File: src/rtl/instr_fetch_unit.sv
// Fetch stage of the 4-bit unicycle MIPS: program counter, instruction ROM,
// next-PC selection, halt latching, single-step debug and a committed-
// instruction counter.
//
// ROM contents come from the ROM_IMAGE parameter; word i sits at
// ROM_IMAGE[i*INSTR_W +: INSTR_W]. The image is fixed at elaboration.
//
// Ports:
//   Clock, Reset         clock, synchronous active-high reset
//   PCWrite              1 = commit next PC, 0 = halt
//   Jump, Branch, Zero   next-PC select from controller / ALU
//   StepMode, StepReq    single-step debug; a StepReq rising edge allows one commit
//   PC                   current program counter (registered)
//   Instr, OPCode        ROM[PC] and its top 3 bits (combinational)
//   PCPlus1              PC + 1 modulo 2^PC_W
//   Halted               set once the core has halted
//   InstrCount           saturating count of committed instructions
module instr_fetch_unit #(
  parameter int unsigned PC_W    = 8,
  parameter int unsigned INSTR_W = 8,
  parameter int unsigned DEPTH   = 32,
  parameter int unsigned CNT_W   = 16,
  parameter logic [DEPTH*INSTR_W-1:0] ROM_IMAGE = '0
) (
  input  logic               Clock,
  input  logic               Reset,
  input  logic               PCWrite,
  input  logic               Jump,
  input  logic               Branch,
  input  logic               Zero,
  input  logic               StepMode,
  input  logic               StepReq,
  output logic [PC_W-1:0]    PC,
  output logic [INSTR_W-1:0] Instr,
  output logic [2:0]         OPCode,
  output logic [PC_W-1:0]    PCPlus1,
  output logic               Halted,
  output logic [CNT_W-1:0]   InstrCount
);

  localparam int unsigned AW = (DEPTH > 1) ? $clog2(DEPTH) : 1;

  typedef enum logic {
    ST_RUN    = 1'b0,
    ST_HALTED = 1'b1
  } state_e;

  state_e             state_q, state_d;
  logic [PC_W-1:0]    pc_q, pc_d;
  logic [CNT_W-1:0]   cnt_q, cnt_d;
  logic               halted_q, halted_d;
  logic               step_req_q;

  logic [INSTR_W-1:0] instr_c;
  logic [AW-1:0]      rom_idx;
  logic [PC_W-1:0]    pc_plus1;
  logic [PC_W-1:0]    jump_tgt;
  logic [PC_W-1:0]    br_off;
  logic [PC_W-1:0]    next_pc;
  logic               step_pulse;
  logic               commit;

  // ROM read; fetches past the image return the halt opcode.
  assign rom_idx = pc_q[AW-1:0];

  always_comb begin
    instr_c = {3'b111, (INSTR_W-3)'(0)};
    if (32'(pc_q) < DEPTH) begin
      instr_c = ROM_IMAGE[32'(rom_idx)*INSTR_W +: INSTR_W];
    end
  end

  assign pc_plus1 = pc_q + PC_W'(1);

  // Jump keeps the PC bits above the 5-bit target field.
  if (PC_W > 5) begin : g_jump_wide
    assign jump_tgt = {pc_q[PC_W-1:5], instr_c[4:0]};
  end else begin : g_jump_narrow
    assign jump_tgt = instr_c[PC_W-1:0];
  end

  // 2-bit signed branch displacement (-2..+1) relative to PC+1.
  assign br_off = PC_W'($signed(instr_c[1:0]));

  always_comb begin
    next_pc = pc_plus1;
    if (Jump) begin
      next_pc = jump_tgt;
    end else if (Branch && Zero) begin
      next_pc = pc_plus1 + br_off;
    end
  end

  assign step_pulse = StepReq & ~step_req_q;
  assign commit     = (state_q == ST_RUN) & PCWrite & (~StepMode | step_pulse);

  // Next-state: halt on PCWrite=0 even while waiting for a step.
  always_comb begin
    state_d = state_q;
    pc_d    = pc_q;
    cnt_d   = cnt_q;
    case (state_q)
      ST_RUN: begin
        if (!PCWrite) begin
          state_d = ST_HALTED;
        end else if (commit) begin
          pc_d = next_pc;
          if (cnt_q != {CNT_W{1'b1}}) begin
            cnt_d = cnt_q + CNT_W'(1);
          end
        end
      end
      default: begin
        state_d = ST_HALTED;
      end
    endcase
    halted_d = (state_d == ST_HALTED);
  end

  always_ff @(posedge Clock) begin
    if (Reset) begin
      state_q    <= ST_RUN;
      pc_q       <= '0;
      cnt_q      <= '0;
      halted_q   <= 1'b0;
      step_req_q <= 1'b0;
    end else begin
      state_q    <= state_d;
      pc_q       <= pc_d;
      cnt_q      <= cnt_d;
      halted_q   <= halted_d;
      step_req_q <= StepReq;
    end
  end

  assign PC         = pc_q;
  assign Instr      = instr_c;
  assign OPCode     = instr_c[INSTR_W-1 -: 3];
  assign PCPlus1    = pc_plus1;
  assign Halted     = halted_q;
  assign InstrCount = cnt_q;

endmodule

File: config.mk
export PLATFORM = ihp-sg13g2
export DESIGN_NAME = instr_fetch_unit
export DESIGN_NICKNAME = d
export VERILOG_FILES = /design/src/rtl/instr_fetch_unit.sv
export SDC_FILE = /design/constraint.sdc
export NUM_CORES = 1
export LEC_CHECK = 0
export BUFFER_PORTS_ARGS = -buffer_cell sg13g2_buf_2
export CORE_MARGIN = 20
export CORE_UTILIZATION = 55
export CTS_CLUSTER_DIAMETER = 40
export DETAILED_ROUTE_END_ITERATION = 10
export PLACE_DENSITY_LB_ADDON = 0.1
export SYNTH_ARGS = -nofsm -noshare
export SYNTH_HDL_FRONTEND = slang
export SYNTH_SLANG_ARGS = --single-unit
File: constraint.sdc
create_clock -name Clock -period 2.4 [get_ports Clock]
set_input_delay 0.24 -clock Clock [delete_from_list [all_inputs] [get_ports Clock]]
set_output_delay 0.24 -clock Clock [all_outputs]
set_load 0.01 [all_outputs]
======== After elaboration in Yosys (flattened, before gate mapping) ========
Index checks and enable logic that the tools add are counted.
storage, ports and cells
  logic and storage cells ................. 28
  flip-flop bits (word level) ............. 26
  input port bits ......................... 8
  memories kept ........................... 0
  latch bits .............................. 0
  bits in read-only memories .............. 0
  RAM bits ................................ 0
operators by class
  multiply operators ...................... 0
  reductions and logical operators ........ 4
  order comparisons ....................... 1
  $add $sub $neg .......................... 3
  div/mod/pow operators ................... 0
  mux-type cells .......................... 5
  shifts and indexed selects .............. 1
  bitwise logic cells ..................... 8
  eq/ne operators ......................... 1
operators by type and width
  kind                      number
  $shiftx 256x9->8 const A  1
  $add 16x1->16 const B     1
  $mux 8                    2
  $ne 16x16->1 const B      1
  $add 8x1->8 const B       1
  $add 8x8->8               1
  $lt 8x6->1 const B        1
  $reduce_and 4->1          2
  $mux 5                    1
  $not 1->1                 4
  $and 1x1->1               3
  $reduce_and 3->1          1
  $mux 1                    2
  $logic_and 1x1->1         1
  $or 1x1->1                1

======== Depth between registers and ports, before layout ========
Gate-level depths: netlist (run 1).
  depth in word-level cells ............... 5
  mapped depth ............................ 6
  mapped depth without buffers ............ 5

======== Worst setup path before layout (run 1) ========
OpenSTA, ideal clock, no wires.
  path kind ............................... reg2reg
  start point ............................. register cnt_q[0], in the netlist InstrCount[0]
  end point ............................... register cnt_q[10], in the netlist InstrCount[10]
  setup time .............................. 118 ps
  period minus slack after synthesis ...... 1258 ps
  arrival time ............................ 1140 ps
  buffers on the path ..................... 0
  stages on the path, launching flop included .. 6
  required time ........................... 2282 ps
  path slack .............................. 1142 ps
  path through ............................ dfrbpq_1 -> and3_1 -> nand4_1 -> nor4_2 -> nand2_2 -> mux2_1
between the ends
  word-level cells in the longest chain between the ends .. 2
RTL lines
  element                                                                line  source
  start: declaration                                                     50    logic [CNT_W-1:0] cnt_q, cnt_d;
  start signal: assignment                                               130   cnt_q <= cnt_d;
  parallel branches: the longest is 2 deep, another holds $add 16x1->16  n/a
Several ways; the timed one is not identified.
A chain may end at the register's enable or synchronous reset.

======== Worst setup path after layout (run 1) ========
  start point ............................. register cnt_q[0], in the netlist InstrCount[0]
  end point ............................... register cnt_q[12], in the netlist InstrCount[12]
Same word-level chain as after synthesis.

==> impl_metrics.env, run 1 <==
export IMPL_status="complete, no violations"
export IMPL_path_clk_slew_ns=0.07
export IMPL_max_stage_delay_ns=0.41
export IMPL_ant_nets=0
export IMPL_wl_metal2_um=2840
export IMPL_wl_metal4_um=78
export IMPL_grt_max_degree=9
export IMPL_grt_pass1_wl_um=8240
export IMPL_swShare=0.152
export IMPL_p_seq_frac=0.778
export IMPL_final_common_cell="buf_2"
export IMPL_cts_hold_buf=0
export IMPL_die_w_um=109
export IMPL_crit_path_end_kind="flop"
export IMPL_fillers=213
export IMPL_crit_required_ns=2.47
export IMPL_cts_sinks=26
export IMPL_hold_class="input port to flop"
export IMPL_ys_seq_elements=26
export IMPL_insertion_delay_ns=0.20
export IMPL_cts_buffers=5
export IMPL_via_per_inst=5.21
export IMPL_wl_per_cell_um=21.5
export IMPL_initial_core_util=0.589
export IMPL_leakage_nw=88.0
export IMPL_grtUsageTotal=0.0615
export IMPL_syn_area_um2=2580
export IMPL_period_needed_ns=1.51
export IMPL_power_switching_w=0.000115
export IMPL_dieArea_um2=11800
export IMPL_io_buffers=44
export IMPL_worst_slew_pin_slew_ns=0.382
export IMPL_fin_nets=245
export IMPL_drive_above_1_share=0.215
export IMPL_critPathTopFamily="simple AND/OR/NAND/NOR gates"
export IMPL_core_region_area_um2=4380
export IMPL_route_metal3_wl_um=2170
export IMPL_avgSynthCellArea_um2=15.6
export IMPL_cts_tree="done"
export IMPL_hpwl_um=4140
export IMPL_multi_input_area_um2=1130
export IMPL_grt_pass1_vias=1287
export IMPL_remaining_drc_errors=0
export IMPL_wirelength_um=5090
export IMPL_antenna_found_initial=0
export IMPL_hold_violations=0
export IMPL_p_total_w=0.000755
export IMPL_max_freq_ghz=0.661
export IMPL_cts_setup_buffers=0
export IMPL_vdd_ir_drop_max_v=0.00127
export IMPL_layout_common_cells="buf_2, dfrbpq_1, tiehi"
export IMPL_drt_iter0_drc=36
export IMPL_cts_max_path_buffers=2
export IMPL_drv_cap=0
export IMPL_crit_slowest_cell="nor4_2"
export IMPL_pin_count=52
export IMPL_cp_max_fo=7
export IMPL_routed_top_layer="Metal4"
export IMPL_yosysSeqAreaShare=0.493
export IMPL_clk_root_buffer_cell="buf_2"
export IMPL_cellInternalPower_w=0.000641
export IMPL_yosysUniqueCellTypes=26
export IMPL_cts_resized=0
export IMPL_skew_ns=0.00850
export IMPL_syn_to_final_growth_pct=23.3
export IMPL_nWellTaps=0
export IMPL_cp_start_kind="flop"
export IMPL_place_gp_congestion=0.589
export IMPL_period_share=0.631
export IMPL_overflow=0
export IMPL_diodes=0
export IMPL_crit_chain="and3_1, nand4_1, nor4_2, nand3_1, a21oi_1"
export IMPL_rsz0062_at_grt="no"
export IMPL_relSlewSlack=0.848
export IMPL_power_density_nw_per_um2=237
export IMPL_power_frac_clock=0.174
export IMPL_drt_first_pass_iters=4
export IMPL_synthCells=166
export IMPL_ys_warn_count=1
export IMPL_setup_viol_count_final=0
export IMPL_drv_fanout=0
export IMPL_tns_ns=0
export IMPL_crit_type="flop to flop"
export IMPL_die_h_um=109
export IMPL_vias=1235
export IMPL_seqCellArea_um2=1270
export IMPL_p_comb_frac=0.048
export IMPL_cts_max_level=2
export IMPL_row_count=17
export IMPL_crit_buf_inv=0
export IMPL_slew_viol_final=0
export IMPL_cp_data_arrival_time_ns=1.58
final cells by class:
cell class,instances,area share
Sequential cell,26,0.400
Inverter,8,0.0137
Clock buffer,5,0.0143
Tie cell,31,0.0707
Timing Repair Buffer,51,0.141
Multi-Input combinational cell,114,0.356
Clock inverter,2,0.00342
worst paths after layout:
check	cells after the start	end	startpoint	slack, ns
max	5	InstrCount[12]	InstrCount[0]	0.89
min	2	InstrCount[15]	Reset	0.18
max reg2reg	5	InstrCount[12]	InstrCount[0]	0.89
min reg2reg	2	InstrCount[8]	InstrCount[8]	0.32
cell families (layout without fill, tap and decap cells):
group | count (synthesis) | in the layout | share of synthesized area
AO/OA/AOI/OAI | 28 | 28 | 0.106
XOR/XNOR | 11 | 11 | 0.0618
buffers and inverters | 24 | 66 | 0.0618
flip-flops | 26 | 26 | 0.493
multiplexers | 1 | 1 | 0.00703
other | 2 | 31 | 0.00562
AND/OR/NAND/NOR | 74 | 74 | 0.264
sequential cells by signal (all words and copies together), names as in the netlist:
register    cells
InstrCount     16
PC              8
Halted          1
step_req_q      1
power groups by stage:
stage | Sequential, W | Clock, W | Combinational (W)
global route | 0.000586 | 0.000149 | 0.0000407
finish | 0.000588 | 0.000131 | 0.0000362
floorplan | 0.000601 | 0 | 0.0000222
detailed placement | 0.000600 | 0 | 0.0000349
CTS | 0.000587 | 0.000136 | 0.0000350
global placement | 0.000600 | 0 | 0.0000339
cell usage after synthesis:
cell / number / area [um^2]
nand3_1: 7 / 63.5
and4_1: 1 / 14.5
or4_1: 1 / 14.5
a21oi_1: 14 / 127
xnor2_1: 9 / 131
xor2_1: 2 / 29.0
a21o_1: 4 / 50.8
tiehi: 1 / 7.26
nor3_1: 12 / 109
and3_1: 4 / 50.8
dfrbpq_1: 26 / 1270
nor4_2: 1 / 21.8
nand2b_1: 2 / 18.1
tielo: 1 / 7.26
nand4_1: 4 / 43.5
a22oi_1: 3 / 32.5
nand2_2: 1 / 10.9
inv_1: 8 / 43.5
nor2_1: 20 / 145
mux2_1: 1 / 18.1
or3_1: 2 / 25.4
buf_1: 16 / 116
nor2b_1: 7 / 63.5
and2_1: 8 / 72.6
nand2_1: 4 / 29.0
o21ai_1: 7 / 63.5
routing by layer:
layer / vias up / GRT usage
Metal1: 680 / -
Metal2: 541 / 0.163
Metal3: 14 / 0.0926
Metal4: 0 / 0
Metal5: - / 0
through the flow:
stage / instance area (um^2) / setup WS (ns) / hold WS, ns / util / cells
detailed placement: 3130 / 0.940 / 0.305 / 0.714 / 230
CTS: 3180 / 0.897 / 0.177 / 0.727 / 237
floorplan: 2790 / 1.14 / 0.300 / - / 195
global placement: 3130 / 0.990 / 0.298 / 0.714 / 230
finish: 3180 / 0.887 / 0.185 / 0.727 / 237
global route: 3180 / 0.781 / 0.177 / 0.727 / 237
No activity file was read; power rests on OpenSTA's default activity.
==> inputs of run 2 (changes only) <==
Settings changed: CORE_UTILIZATION 55 to 51.
Clock period 2.4 ns to 1.57 ns, I/O delays scaled along.
==> impl_metrics.env, run 2 (same netlist as run 1, synthesis figures left out) <==
export IMPL_die_h_um=111
export IMPL_holdPathStages=2
export IMPL_leakage_nw=110
export IMPL_holdWs_ns=0.122
export IMPL_syn_to_final_growth_pct=24.7
export IMPL_busiest_layer="Metal2"
export IMPL_grtUsageTotal=0.0592
export IMPL_crit_path_end_kind="flop"
export IMPL_worst_slew_pin_slew_ns=0.356
export IMPL_hpwl_um=4100
export IMPL_cts_resized=0
export IMPL_crit_required_ns=1.65
export IMPL_route_metal3_wl_um=2160
export IMPL_period_share=0.859
export IMPL_crit_buf_inv=0
export IMPL_status="complete, no violations"
export IMPL_cp_max_fo=7
export IMPL_ant_nets=0
export IMPL_cts_setup_buffers=0
export IMPL_pin_count=52
export IMPL_core_region_area_um2=4800
export IMPL_cts_max_path_buffers=2
export IMPL_cts_hold_buf=0
export IMPL_io_buffers=44
export IMPL_nWellTaps=0
export IMPL_wl_per_cell_um=20.9
export IMPL_largest_reg_flops=16
export IMPL_skew_ns=0.00374
export IMPL_critPathTopFamily="simple AND/OR/NAND/NOR gates"
export IMPL_fillers=266
export IMPL_hold_class="input port to flop"
export IMPL_crit_type="flop to flop"
export IMPL_p_total_w=0.00123
export IMPL_period_needed_ns=1.35
export IMPL_stdcell_count=238
export IMPL_wl_metal2_um=2720
export IMPL_max_freq_ghz=0.742
export IMPL_metal2_usage=0.153
export IMPL_path_clk_slew_ns=0.05
export IMPL_cts_max_level=2
export IMPL_drive_above_1_share=0.218
export IMPL_seqCellArea_um2=1270
export IMPL_dp_cells=231
export IMPL_relSlewSlack=0.858
export IMPL_tns_ns=0
export IMPL_power_density_nw_per_um2=381
export IMPL_cp_data_arrival_time_ns=1.42
export IMPL_antenna_found_initial=0
export IMPL_layout_common_cells="buf_2, dfrbpq_1, tiehi"
export IMPL_remaining_drc_errors=0
export IMPL_multi_input_area_um2=1130
export IMPL_setup_viol_count_final=0
export IMPL_die_w_um=111
export IMPL_grt_pass1_wl_um=8140
export IMPL_via_per_inst=5.27
export IMPL_hold_violations=0
export IMPL_final_common_cell="buf_2"
export IMPL_overflow=0
export IMPL_vdd_ir_drop_max_v=0.00387
export IMPL_insertion_delay_ns=0.20
export IMPL_diodes=0
export IMPL_fin_nets=246
export IMPL_rr_worst_depth=5
export IMPL_cts_buffers=5
export IMPL_row_count=18
export IMPL_rsz0062_at_grt="no"
export IMPL_crit_slowest_cell="nor4_2"
export IMPL_vias=1255
export IMPL_place_gp_congestion=0.535
export IMPL_grt_max_degree=9
export IMPL_grt_pass1_vias=1295
export IMPL_dieArea_um2=12400
export IMPL_clk_root_buffer_cell="buf_4"
export IMPL_max_stage_delay_ns=0.37
export IMPL_cts_sinks=26
export IMPL_drv_cap=0
export IMPL_cp_start_kind="flop"
export IMPL_metal4_usage=0
export IMPL_drt_first_pass_iters=6
export IMPL_cts_tree="done"
export IMPL_drt_iter0_drc=54
export IMPL_cp_num_cells=5
export IMPL_wl_metal4_um=91
export IMPL_wirelength_um=4970
export IMPL_slew_viol_final=0
export IMPL_gr_usage_metal3=0.0917
export IMPL_crit_chain="and3_1, nand4_1, nor4_2, nand3_1, a21oi_1"
export IMPL_drv_fanout=0
export IMPL_initial_core_util=0.538
-- run 2: changes by cell type in the layout (fill, tap and decap cells not counted), sizes merged --
cell | previous run | this run
buf | 56 | 57
-- run 2: path summary, 6_finish.rpt --
path / start / to / slack, ns
worst max-delay path: InstrCount[0] / InstrCount[12] / 0.22
worst min-delay path: StepReq / step_req_q / 0.12
worst max register to register: InstrCount[0] / InstrCount[12] / 0.22
worst min register to register: InstrCount[8] / InstrCount[8] / 0.31
-- run 2: area by class of cell --
type	instances	area share
clock buffer	5	0.0225
clock inverter	2	0.00338
inverter	8	0.0135
multi-input combinational	114	0.352
sequential	26	0.396
tie	31	0.0699
timing repair buffer	52	0.143
-- run 2: per-layer routing --
metal   vias up  part of all wire
Metal2      547              0.55
Metal1      686                 -
Metal4        0             0.018
Metal5        -                 0
Metal3       22              0.43
-- run 2: power by group --
part           switching (W)  internal [W]
combinational      0.0000372     0.0000173
clock               0.000144      0.000122
sequential        0.00000450      0.000901
total               0.000186       0.00104
-- run 2: stage by stage --
stage / utilization / setup slack, ns / area [um^2]
after floorplan: - / 0.312 / 2790
after global placement: 0.653 / 0.277 / 3140
after detailed placement: 0.653 / 0.239 / 3140
after CTS: 0.670 / 0.210 / 3220
after global routing: 0.670 / 0.0526 / 3220
final: 0.670 / 0.221 / 3220
==> inputs of run 3 (changes only) <==
Settings changed: CORE_UTILIZATION 51 to 35.
==> impl_metrics.env, run 3 (same netlist as run 1, synthesis figures left out) <==
export IMPL_status="complete, no violations"
export IMPL_wl_per_cell_um=21.6
export IMPL_fin_nets=246
export IMPL_drive_above_1_share=0.214
export IMPL_cp_data_arrival_time_ns=1.43
export IMPL_drv_cap=0
export IMPL_cts_sinks=26
export IMPL_crit_buf_inv=0
export IMPL_wirelength_um=5150
export IMPL_drt_first_pass_iters=4
export IMPL_hold_violations=0
export IMPL_cts_buffers=5
export IMPL_rr_worst_depth=5
export IMPL_critPathTopFamily="simple AND/OR/NAND/NOR gates"
export IMPL_insertion_delay_ns=0.20
export IMPL_crit_type="flop to flop"
export IMPL_grt_pass1_wl_um=8040
export IMPL_vias=1209
export IMPL_grt_pass1_vias=1272
export IMPL_cts_resized=0
export IMPL_pre_cts_slack_ns=0.249
export IMPL_place_gp_congestion=0.538
export IMPL_tns_ns=0
export IMPL_grt_max_degree=9
export IMPL_overflow=0
export IMPL_io_buffers=44
export IMPL_crit_chain="and3_1, nand4_1, nor4_2, nand3_1, a21oi_1"
export IMPL_cts_max_path_buffers=2
export IMPL_syn_to_final_growth_pct=24.6
export IMPL_core_region_area_um2=7110
export IMPL_hpwl_um=4260
export IMPL_rsz0062_at_grt="no"
export IMPL_placed_cell_area_um2=3130
export IMPL_largest_reg_flops=16
export IMPL_grtUsageTotal=0.0459
export IMPL_hold_class="input port to flop"
export IMPL_worst_slack_ns=0.205
export IMPL_reg2reg_from="InstrCount[0]"
export IMPL_remaining_drc_errors=0
export IMPL_whs_endpoint="InstrCount[11]"
export IMPL_crit_path_end_kind="flop"
export IMPL_dieArea_um2=15800
export IMPL_cp_max_fo=7
export IMPL_pin_count=52
export IMPL_drt_iter0_drc=47
export IMPL_design_area_um2=3220
export IMPL_crit_required_ns=1.64
export IMPL_row_count=22
export IMPL_wl_metal4_um=36
export IMPL_clk_root_buffer_cell="buf_4"
export IMPL_holdWs_ns=0.109
export IMPL_slew_viol_final=0
export IMPL_die_h_um=126
export IMPL_hold_path_startpoint="Reset"
export IMPL_cts_max_level=2
export IMPL_wl_metal2_um=2750
export IMPL_power_density_nw_per_um2=381
export IMPL_layout_common_cells="buf_2, dfrbpq_1, tiehi"
export IMPL_r2r_end="InstrCount[12]"
export IMPL_via_per_inst=5.08
export IMPL_setup_viol_count_final=0
export IMPL_route_metal3_wl_um=2360
export IMPL_cp_start_kind="flop"
export IMPL_drv_fanout=0
export IMPL_vdd_ir_drop_max_v=0.00333
export IMPL_diodes=0
export IMPL_initial_core_util=0.363
export IMPL_leakage_nw=254
export IMPL_final_common_cell="buf_2"
export IMPL_cts_setup_buffers=0
export IMPL_max_stage_delay_ns=0.38
export IMPL_skew_ns=0.00509
export IMPL_period_share=0.869
export IMPL_max_freq_ghz=0.733
export IMPL_crit_slowest_cell="nor4_2"
export IMPL_die_w_um=126
export IMPL_ant_nets=0
export IMPL_cts_tree="done"
export IMPL_antenna_found_initial=0
export IMPL_worst_slew_pin_slew_ns=0.371
export IMPL_nWellTaps=0
export IMPL_path_clk_slew_ns=0.05
export IMPL_period_needed_ns=1.36
export IMPL_holdPathStages=2
export IMPL_cts_hold_buf=0
export IMPL_relSlewSlack=0.852
export IMPL_r2r_slack_ns=0.21
-- run 3: cell count changes in the layout (fill, tap and decap cells not counted) --
cell   change
buf_2      -1
buf_1      +1
-- run 3: final cells by class --
cell class | count | area [um^2]
timing repair buffer | 52 | 457
clock inverter | 2 | 10.9
multi-input combinational | 114 | 1130
inverter | 8 | 43.5
fill | 447 | 3890
tie | 31 | 225
clock buffer | 5 | 72.6
sequential | 26 | 1270
-- run 3: power breakdown --
part | total (W) | internal [W] | switching (W)
Combinational | 0.0000544 | 0.0000174 | 0.0000369
Sequential | 0.000905 | 0.000901 | 0.00000426
Clock | 0.000266 | 0.000122 | 0.000145
-- run 3: metrics by stage --
| step | utilization | instances | power [W] |
|---|---|---|---|
| floorplan | - | 195 | 0.000952 |
| global placement | 0.441 | 231 | 0.000971 |
| detailed placement | 0.441 | 231 | 0.000972 |
| CTS | 0.453 | 238 | 0.00124 |
| global route | 0.453 | 238 | 0.00127 |
| finish | 0.453 | 238 | 0.00123 |
-- run 3: how the worst max path moves through the flow --
stage | start | to | slack (ns) | cells after the start
2_1_floorplan | InstrCount[0] | InstrCount[10] | 0.31 | 5
3_3_place_gp | InstrCount[0] | InstrCount[10] | 0.27 | 5
3_5_place_dp | InstrCount[0] | InstrCount[12] | 0.25 | 5
4_1_cts | InstrCount[0] | InstrCount[12] | 0.21 | 5
5_1_grt | InstrCount[0] | InstrCount[11] | 0.09 | 5
6_report | InstrCount[0] | InstrCount[12] | 0.21 | 5
-- run 3: per-layer routing --
layer / up-vias / share of wire / global-route usage
Metal1: 684 / - / -
Metal5: - / 0 / 0
Metal3: 10 / 0.46 / 0.0773
Metal2: 515 / 0.53 / 0.110
Metal4: 0 / 0.0070 / 0
